File: src/rtl/rv32i_pkg.sv
// Shared RV32I fetch-path constants and types used by the instruction fetch queue.
package rv32i_pkg;

    localparam int XLEN = 32;
    localparam int ILEN = 32;

    localparam logic [31:0] INST_NOP = 32'h0000_0013;
    localparam logic [31:0] PC_STEP  = 32'd4;

    typedef enum logic {
        FQ_RUN   = 1'b0,
        FQ_DRAIN = 1'b1
    } fq_state_e;

    typedef struct packed {
        logic [XLEN-1:0] pc;
        logic [ILEN-1:0] inst;
    } fq_entry_t;

endpackage

File: src/rtl/inst_fetch_queue_sync_fifo.sv
// Synchronous ring-buffer FIFO with flush; flush beats push, pop and push may coincide.
module sync_fifo #(
    parameter  int WIDTH = 64,
    parameter  int DEPTH = 4,
    localparam int AW    = $clog2(DEPTH),
    localparam int CW    = $clog2(DEPTH + 1)
) (
    input  logic             clk,
    input  logic             rst,
    input  logic             i_push,
    input  logic [WIDTH-1:0] i_data,
    input  logic             i_pop,
    input  logic             i_flush,
    output logic [WIDTH-1:0] o_data,
    output logic [CW-1:0]    o_count,
    output logic             o_full,
    output logic             o_empty
);

    logic [WIDTH-1:0] r_mem [DEPTH];
    logic [AW-1:0]    r_wr_ptr;
    logic [AW-1:0]    r_rd_ptr;
    logic [CW-1:0]    r_count;
    logic             w_do_push;
    logic             w_do_pop;

    assign w_do_push = i_push && !o_full;
    assign w_do_pop  = i_pop && !o_empty;

    // Pointer and occupancy bookkeeping.
    always_ff @(posedge clk or posedge rst) begin
        if (rst) begin
            r_wr_ptr <= '0;
            r_rd_ptr <= '0;
            r_count  <= '0;
        end else if (i_flush) begin
            r_wr_ptr <= r_rd_ptr;
            r_count  <= '0;
        end else begin
            if (w_do_push) begin
                r_wr_ptr <= r_wr_ptr + AW'(1);
            end
            if (w_do_pop) begin
                r_rd_ptr <= r_rd_ptr + AW'(1);
            end
            r_count <= r_count + CW'(w_do_push) - CW'(w_do_pop);
        end
    end

    // Entry storage.
    always_ff @(posedge clk or posedge rst) begin
        if (rst) begin
            for (int i = 0; i < DEPTH; i++) begin
                r_mem[i] <= '0;
            end
        end else if (w_do_push && !i_flush) begin
            r_mem[r_wr_ptr] <= i_data;
        end
    end

    assign o_data  = r_mem[r_rd_ptr];
    assign o_count = r_count;
    assign o_full  = (r_count == CW'(DEPTH));
    assign o_empty = (r_count == CW'(0));

endmodule

File: src/rtl/inst_fetch_queue.sv
// RV32I fetch front end: sequential PC generation, credit-limited in-order memory
// requests, a response queue feeding decode, and redirect with drain of stale responses.
module inst_fetch_queue
    import rv32i_pkg::*;
#(
    parameter int              XLEN     = rv32i_pkg::XLEN,
    parameter int              ILEN     = rv32i_pkg::ILEN,
    parameter int              DEPTH    = 4,
    parameter logic [XLEN-1:0] RESET_PC = '0
) (
    input  logic            clk,
    input  logic            rst,
    output logic            imem_req_valid,
    input  logic            imem_req_ready,
    output logic [XLEN-1:0] imem_req_addr,
    input  logic            imem_rsp_valid,
    input  logic [ILEN-1:0] imem_rsp_data,
    input  logic            redirect_valid,
    input  logic [XLEN-1:0] redirect_pc,
    output logic            inst_valid,
    input  logic            inst_ready,
    output logic [ILEN-1:0] inst,
    output logic [XLEN-1:0] inst_pc
);

    localparam int              CW         = $clog2(DEPTH + 1);
    localparam logic [XLEN-1:0] ALIGN_MASK = {{(XLEN-2){1'b1}}, 2'b00};
    localparam logic [XLEN-1:0] STEP       = XLEN'(PC_STEP);

    fq_state_e          r_state;
    fq_state_e          w_state_nxt;
    logic [XLEN-1:0]    r_pc;
    logic [XLEN-1:0]    r_rsp_pc;
    logic [CW-1:0]      r_outstanding;
    logic [CW-1:0]      w_out_nxt;
    logic [ILEN-1:0]    r_hold_inst;
    logic [XLEN-1:0]    r_hold_pc;

    logic [CW-1:0]      w_count;
    logic               w_full;
    logic               w_empty;
    logic [XLEN+ILEN-1:0] w_head;
    logic [CW:0]        w_inflight;
    logic               w_req_fire;
    logic               w_rsp_keep;
    logic               w_pop;
    logic [XLEN-1:0]    w_target;

    // Same-cycle pops are deliberately not credited: occupancy counts the entry being taken.
    assign w_inflight     = (CW+1)'(w_count) + (CW+1)'(r_outstanding);
    assign imem_req_valid = !rst && (r_state == FQ_RUN) && !redirect_valid && !w_full
                            && (w_inflight < (CW+1)'(DEPTH));
    assign imem_req_addr  = r_pc;
    assign w_req_fire     = imem_req_valid && imem_req_ready;
    assign w_rsp_keep     = imem_rsp_valid && (r_state == FQ_RUN) && !redirect_valid;
    assign w_pop          = !w_empty && inst_ready;
    assign w_target       = redirect_pc & ALIGN_MASK;

    sync_fifo #(
        .WIDTH (XLEN + ILEN),
        .DEPTH (DEPTH)
    ) u_queue (
        .clk     (clk),
        .rst     (rst),
        .i_push  (w_rsp_keep),
        .i_data  ({r_rsp_pc, imem_rsp_data}),
        .i_pop   (w_pop),
        .i_flush (redirect_valid),
        .o_data  (w_head),
        .o_count (w_count),
        .o_full  (w_full),
        .o_empty (w_empty)
    );

    // Outstanding request count: issue adds, any response (kept or dropped) removes.
    always_comb begin
        w_out_nxt = r_outstanding;
        if (w_req_fire && !imem_rsp_valid) begin
            w_out_nxt = r_outstanding + CW'(1);
        end else if (!w_req_fire && imem_rsp_valid && (r_outstanding != CW'(0))) begin
            w_out_nxt = r_outstanding - CW'(1);
        end else begin
            w_out_nxt = r_outstanding;
        end
    end

    // Next fetch state; redirect wins over everything else.
    always_comb begin
        w_state_nxt = r_state;
        if (redirect_valid) begin
            w_state_nxt = (w_out_nxt != CW'(0)) ? FQ_DRAIN : FQ_RUN;
        end else begin
            case (r_state)
                FQ_RUN:   w_state_nxt = FQ_RUN;
                FQ_DRAIN: w_state_nxt = (w_out_nxt == CW'(0)) ? FQ_RUN : FQ_DRAIN;
                default:  w_state_nxt = FQ_RUN;
            endcase
        end
    end

    // State and outstanding registers.
    always_ff @(posedge clk or posedge rst) begin
        if (rst) begin
            r_state       <= FQ_RUN;
            r_outstanding <= '0;
        end else begin
            r_state       <= w_state_nxt;
            r_outstanding <= w_out_nxt;
        end
    end

    // Request PC and response PC tracking.
    always_ff @(posedge clk or posedge rst) begin
        if (rst) begin
            r_pc     <= RESET_PC;
            r_rsp_pc <= RESET_PC;
        end else if (redirect_valid) begin
            r_pc     <= w_target;
            r_rsp_pc <= w_target;
        end else begin
            if (w_req_fire) begin
                r_pc <= r_pc + STEP;
            end
            if (w_rsp_keep) begin
                r_rsp_pc <= r_rsp_pc + STEP;
            end
        end
    end

    // Remember the last visible head so decode outputs hold while the queue is empty.
    always_ff @(posedge clk or posedge rst) begin
        if (rst) begin
            r_hold_pc   <= '0;
            r_hold_inst <= '0;
        end else if (!w_empty) begin
            r_hold_pc   <= w_head[XLEN+ILEN-1:ILEN];
            r_hold_inst <= w_head[ILEN-1:0];
        end
    end

    assign inst_valid = !w_empty;
    assign inst_pc    = w_empty ? r_hold_pc   : w_head[XLEN+ILEN-1:ILEN];
    assign inst       = w_empty ? r_hold_inst : w_head[ILEN-1:0];

endmodule

File: config.mk
export PLATFORM = asap7
export DESIGN_NAME = inst_fetch_queue
export DESIGN_NICKNAME = d
export VERILOG_FILES = /design/src/rtl/rv32i_pkg.sv /design/src/rtl/inst_fetch_queue_sync_fifo.sv /design/src/rtl/inst_fetch_queue.sv
export SDC_FILE = /design/constraint.sdc
export NUM_CORES = 1
export LEC_CHECK = 0
export ABC_AREA = 1
export BUFFER_PORTS_ARGS = -buffer_cell BUFx3_ASAP7_75t_R
export CAP_MARGIN = 10
export CORE_MARGIN = 2.5
export CORE_UTILIZATION = 45
export CORNER = BC
export DETAILED_ROUTE_END_ITERATION = 12
export GPL_TIMING_DRIVEN = 0
export MAX_ROUTING_LAYER = M5
export PLACE_DENSITY = 0.74
export SYNTH_ARGS = -nofsm -noshare
export SYNTH_HDL_FRONTEND = slang
export SYNTH_SLANG_ARGS = --single-unit
File: constraint.sdc
# times in ps, capacitances in fF
create_clock -name clk -period 930 [get_ports clk]
set_clock_uncertainty 20 [all_clocks]
set_input_delay 93 -clock clk [delete_from_list [all_inputs] [get_ports clk]]
set_output_delay 93 -clock clk [all_outputs]
set_load 2 [all_outputs]
Word level (Yosys, flattened, before mapping)
Cells that the tools add are included.
{"block": "op_classes", "magnitude_cmp": 4, "addsub": 9, "n_mux": 21, "n_reduce_logical": 29, "bitwise_logic": 4, "eq_ne": 1}
{"operator": "$bwmux 256", "n": 1}
{"operator": "$mux 32", "n": 6}
{"operator": "$mux 64", "n": 3}
{"operator": "$bmux 64 s2", "n": 1}
{"operator": "$demux 64 s2", "n": 1}
{"operator": "$add 32x3->32 const B", "n": 2}
{"operator": "$logic_and 1x1->1", "n": 15}
{"operator": "$mux 3", "n": 3}
{"operator": "$ge 3x3->1 const B", "n": 2}
{"operator": "$logic_not 1->1", "n": 6}
{"operator": "$logic_not 3->1", "n": 2}
{"operator": "$not 2->3", "n": 2}
{"operator": "$reduce_bool 2->1", "n": 3}
{"operator": "$reduce_bool 3->1", "n": 2}
{"operator": "$add 2x1->2 const B", "n": 2}
{"operator": "$add 3x3->4", "n": 1}
{"operator": "$lt 4x3->1 const B", "n": 1}
{"operator": "$mux 2", "n": 2}
{"operator": "$add 3x1->3", "n": 1}
{"operator": "$add 3x1->3 const B", "n": 1}
{"operator": "$eq 3x3->1 const B", "n": 1}
{"operator": "$lt 3x1->1 const B", "n": 1}
{"operator": "$mux 1", "n": 3}
{"operator": "$sub 3x1->3", "n": 1}
{"operator": "other kinds (4)", "n": 5}
{"block": "totals", "elab_cells": 81, "reg_bits": 395, "out_inout_bits": 98, "inputBits": 70}

Logic depth before layout (Yosys ltp)
{"block": "logic_depth", "depth_word": 15, "mapped_depth": 11, "ltp_nobuf": 10}

Modules after synthesis
From an unflattened synthesis, not the netlist that was laid out.
{"block": "hier_totals", "cells_unflattened": 2226, "hier_area_um2": 321.314}
{"module": "sync_fifo", "area_each_um2": 214.880, "cells_each": 1469, "n_inst": 1, "seq_area_each_um2": 99.698}
{"module": "inst_fetch_queue", "area_each_um2": 106.434, "cells_each": 757, "n_inst": 1, "seq_area_each_um2": 48.522}

Worst setup path before layout
OpenSTA, ideal clock, no wires.
{"block": "synth_timing", "path_type": "input-to-reg", "from": "input port redirect_valid", "to": "register u_queue.r_mem[10] in the netlist's numbering", "path_slack_ps": 627.1, "setup_ps": 14.7, "path_buffers": 3, "arrival_time_ps": 268.2, "t_required_ps": 895.3, "path_stages": 11, "cell_sequence": "BUFx6f INVx4 NAND2x2 NOR2x2 OA21x2 INVx2 OR3x1 BUFx6f BUFx3 NAND2x1 OA21x2"}
{"block": "synth_via", "elab_chain_len": 4}
{"element": "start: declaration", "line": "inst_fetch_queue.sv:18", "text": "input logic redirect_valid,"}
{"element": "$logic_not 1->1 *", "line": "inst_fetch_queue_sync_fifo.sv:56, inst_fetch_queue.sv:55"}
{"element": "$logic_and 1x1->1", "line": "inst_fetch_queue.sv:55", "text": "assign w_rsp_keep = imem_rsp_valid && (r_state == FQ_RUN) && !redirect_valid;"}
{"element": "$logic_and 1x1->1", "line": "inst_fetch_queue_sync_fifo.sv:27", "text": "assign w_do_push = i_push && !o_full;"}
{"element": "$logic_and 1x1->1 *", "line": "inst_fetch_queue_sync_fifo.sv:56", "text": "end else if (w_do_push && !i_flush) begin"}
{"element": "end signal: indexed assignment", "line": "inst_fetch_queue_sync_fifo.sv:57", "text": "r_mem[r_wr_ptr] <= i_data;"}
{"element": "end: declaration", "line": "inst_fetch_queue_sync_fifo.sv:20", "text": "logic [WIDTH-1:0] r_mem [DEPTH];"}
Mark *: on every way between the ends. The rest lies on a longest branch, timed or not.
A chain may end at the register's enable or synchronous reset.

Final worst setup path
{"block": "layout_timing", "from": "register u_queue.r_count[1] (netlist: u_queue.o_count[1])", "to": "output port inst_pc[23]"}
{"block": "layout_via", "elab_chain_len": 2}
{"element": "start: declaration", "line": "inst_fetch_queue_sync_fifo.sv:23", "text": "logic [CW-1:0] r_count;"}
{"element": "start signal: assignment", "line": "inst_fetch_queue_sync_fifo.sv:46", "text": "r_count <= r_count + CW'(w_do_push) - CW'(w_do_pop);"}
{"element": "$logic_not 3->1", "line": "inst_fetch_queue_sync_fifo.sv:64", "text": "assign o_empty = (r_count == CW'(0));"}
{"element": "$mux 32"}
{"element": "end: declaration", "line": "inst_fetch_queue.sv:23", "text": "output logic [XLEN-1:0] inst_pc"}
No other way between the ends.

==> flow_summary.yaml <==
outcome:
  status: "finished, final reports clean"
synthesis:
  synth_common_cells: "421 x AO21x1, 383 x DFFASRHQNx1, 373 x NOR2x1"
  synth_top_area_cell: "DFFASRHQNx1"
  yosysMostFrequentCell: "AO21x1"
  yosysSeqAreaShare: 0.483
  synth_seq_cells: 383
  syn_area_um2: 300
  synth_cells: 2198
  synth_top_area_frac: 0.483
  yosys_warnings: 1
  ys_top_cells_by_area: "DFFASRHQNx1 48%, AO21x1 12%, NOR2x1 11%"
  synth_cell_types: 32
  avgSynthCellArea_um2: 0.137
  ys.flop_type: "DFFASRHQNx1"
  async_flop_share: 1.00
critical_path:
  critPathMostFrequentCell: "BUFx2"
  critPathLaunchType: "flop"
  critPathCaptureType: "primary output"
  timing.critical_path.buf_inv: 4
  cp_max_fo: 10
  path_delay_family: "buffers and inverters"
  cp.arrival_ps: 291
  crit_path_max_incr_delay_ps: 39
  required_ps: 817
  cpMaxStageDelayCell: "DFFASRHQNx1"
  crit_path_cell_trace: "BUFx2 > NAND3x1 > BUFx2 > BUFx2 > NOR2x1 > AO21x1 > BUFx3"
  timing_worst_setup_path_type: "reg2out"
drt:
  drt_iter0_drc: 508
  dr.pass1.iters: 5
  avgRoutedWirePerCell_um: 2.40
  vias: 21500
  post-route-drc-count: 0
  wirelength_um: 7260
  postRouteAntennaNets: 0
  drt-vias-per-instance: 7.10
sta:
  maxSlewViolCount: 0
  fmax_ghz: 2.47
  fin_setup_tns_ps: 0
  final-setup-viol-count: 0
  setup_ws_ps: 526
  tightest_slew_ps: 124
  slew_headroom: 0.614
  period_share: 0.435
  hold_viol_final: 0
  finalCriticalPeriod_ps: 404
  hold_slack_ps: 10.4
  rsz0062_at_grt: "no"
grt:
  grt_max_degree: 62
  grt-ovfl-total: 0
  grtUsageTotal: 0.115
  grt_pass1_vias: 19300
  grt_pass1_wl_um: 11000
clock_tree:
  post_cts.repair.setup_buffers: 0
  clk_pin_slew_ps: 19
  cts_inserted_buffers: 21
  tritoncts: "built"
  clk_path_buf_depth: 3
  clock_latency_ps: 73
  postCtsResizedCells: 0
  clock-sinks: 383
  cts-root-buf: "BUFx8"
  hold_buffers: 0
  htreeDepth: 1
cells_and_area:
  drive_gt1_frac: 0.230
  design_area_um2: 349
  syn2layout_area_growth_pct: 16.3
  finalNetCount: 2842
  fin_cells: 3023
  fin_util: 0.534
  fill_cells: 3323
  antennaDiodeCount: 0
power_and_ir_drop:
  power_mw: 3.18
  ir_drop_mv: 4.15
  powerDensity_nw_per_um2: 9110
  p_leak_nw: 168
die:
  die_w_um: 30.8
  core_area_um2: 654
  start_util: 0.459
  die_y_um: 30.8
  die-area_um2: 951
  row_count: 94
  io_pins: 168
run:
  maxCapViolations: 0
min_path:
  hp-class: "in2reg"
placement:
  io_buffers: 161
  gp_congestion: 0.633
  post-place-cells: 2985
  post_dp_cell_area_um2: 340
  dp_slack_ps: 597
  hpwl_um: 5360
cell families after synthesis:
family	share of synthesized area
XOR/XNOR	0.0101
AND/OR/NAND/NOR	0.177
buffers and inverters	0.0946
other	0.000291
flip-flops	0.483
AO/OA/AOI/OAI	0.234
final cells by class:
cell class,count,area [um2],share of cell area
clock inverter,7,0.875,0.00251
tap,236,6.88,0.0197
timing repair buffer,168,16.3,0.0468
buffer,153,14.3,0.0408
inverter,322,14.2,0.0406
sequential,383,145,0.416
tie,385,16.8,0.0482
multi-input combinational,1338,127,0.363
clock buffer,31,8.02,0.0230
state kept, by name, summed over array words and instances, names as in the netlist:
signal,flops
imem_req_addr,30
r_hold_inst,32
r_hold_pc,32
r_outstanding,3
r_rsp_pc,30
r_state,1
u_queue.o_count,3
u_queue.r_mem,248
u_queue.r_rd_ptr,2
u_queue.r_wr_ptr,2
per-layer routing:
layer | track usage | routed length, um | vias up
M1 | - | - | 7738
M2 | 0.208 | 2590 | 12100
M3 | 0.180 | 3520 | 1551
M4 | 0.0323 | 1010 | 118
M5 | 0.0112 | 133 | 0
M6 | - | 0 | 0
M7 | - | 0 | -
cells in the final DEF (no fill, tap or decap), types with 3 or more instances in the layout:
master and count:
AO21x1 421, DFFASRHQNx1 383, TIEHIx1 383, NOR2x1 373, INVx1 319, OA21x2 213, BUFx3 185, NAND2x1 115
BUFx2 98, OAI21x1 53, AND2x2 32, AND3x1 32, BUFx6f 25, BUFx16f 25, XOR2x2 19, NAND3x1 15
AOI21x1 13, OA211x2 13, AO221x1 10, BUFx8 8, OR3x1 6, NOR3x1 6, OR4x1 5, AOI22x1 5
INVx3 5, BUFx12f 4, BUFx4f 4, AND4x1 3, BUFx12 3
final timing paths:
check / from / end / slack, ps / cells past startpoint
max reg2reg: imem_req_addr[2]$_DFFE_PP0P_ / imem_req_addr[27]$_DFFE_PP0P_ / 643 / 7
min reg2reg: r_hold_pc[0]$_DFF_PP0_ / r_hold_pc[0]$_DFF_PP0_ / 19 / 1
min: imem_rsp_data[16] / u_queue.r_mem[16]$_DFFE_PP0P_ / 10 / 2
min in group asynchronous: rst / r_outstanding[2]$_DFF_PP0_ / 13 / 2
max: u_queue.o_count[1]$_DFF_PP0_ / inst_pc[23] / 526 / 7
max in group asynchronous: rst / u_queue.r_mem[218]$_DFFE_PP0P_ / 719 / 5
report_power, final:
| part | leakage (nW) | internal (mW) | switching (mW) |
|---|---|---|---|
| clock network | 8.37 | 0.246 | 0.224 |
| logic | 116 | 0.788 | 0.856 |
| registers | 43.5 | 0.942 | 0.123 |
Power figures use the tool's default switching activity.
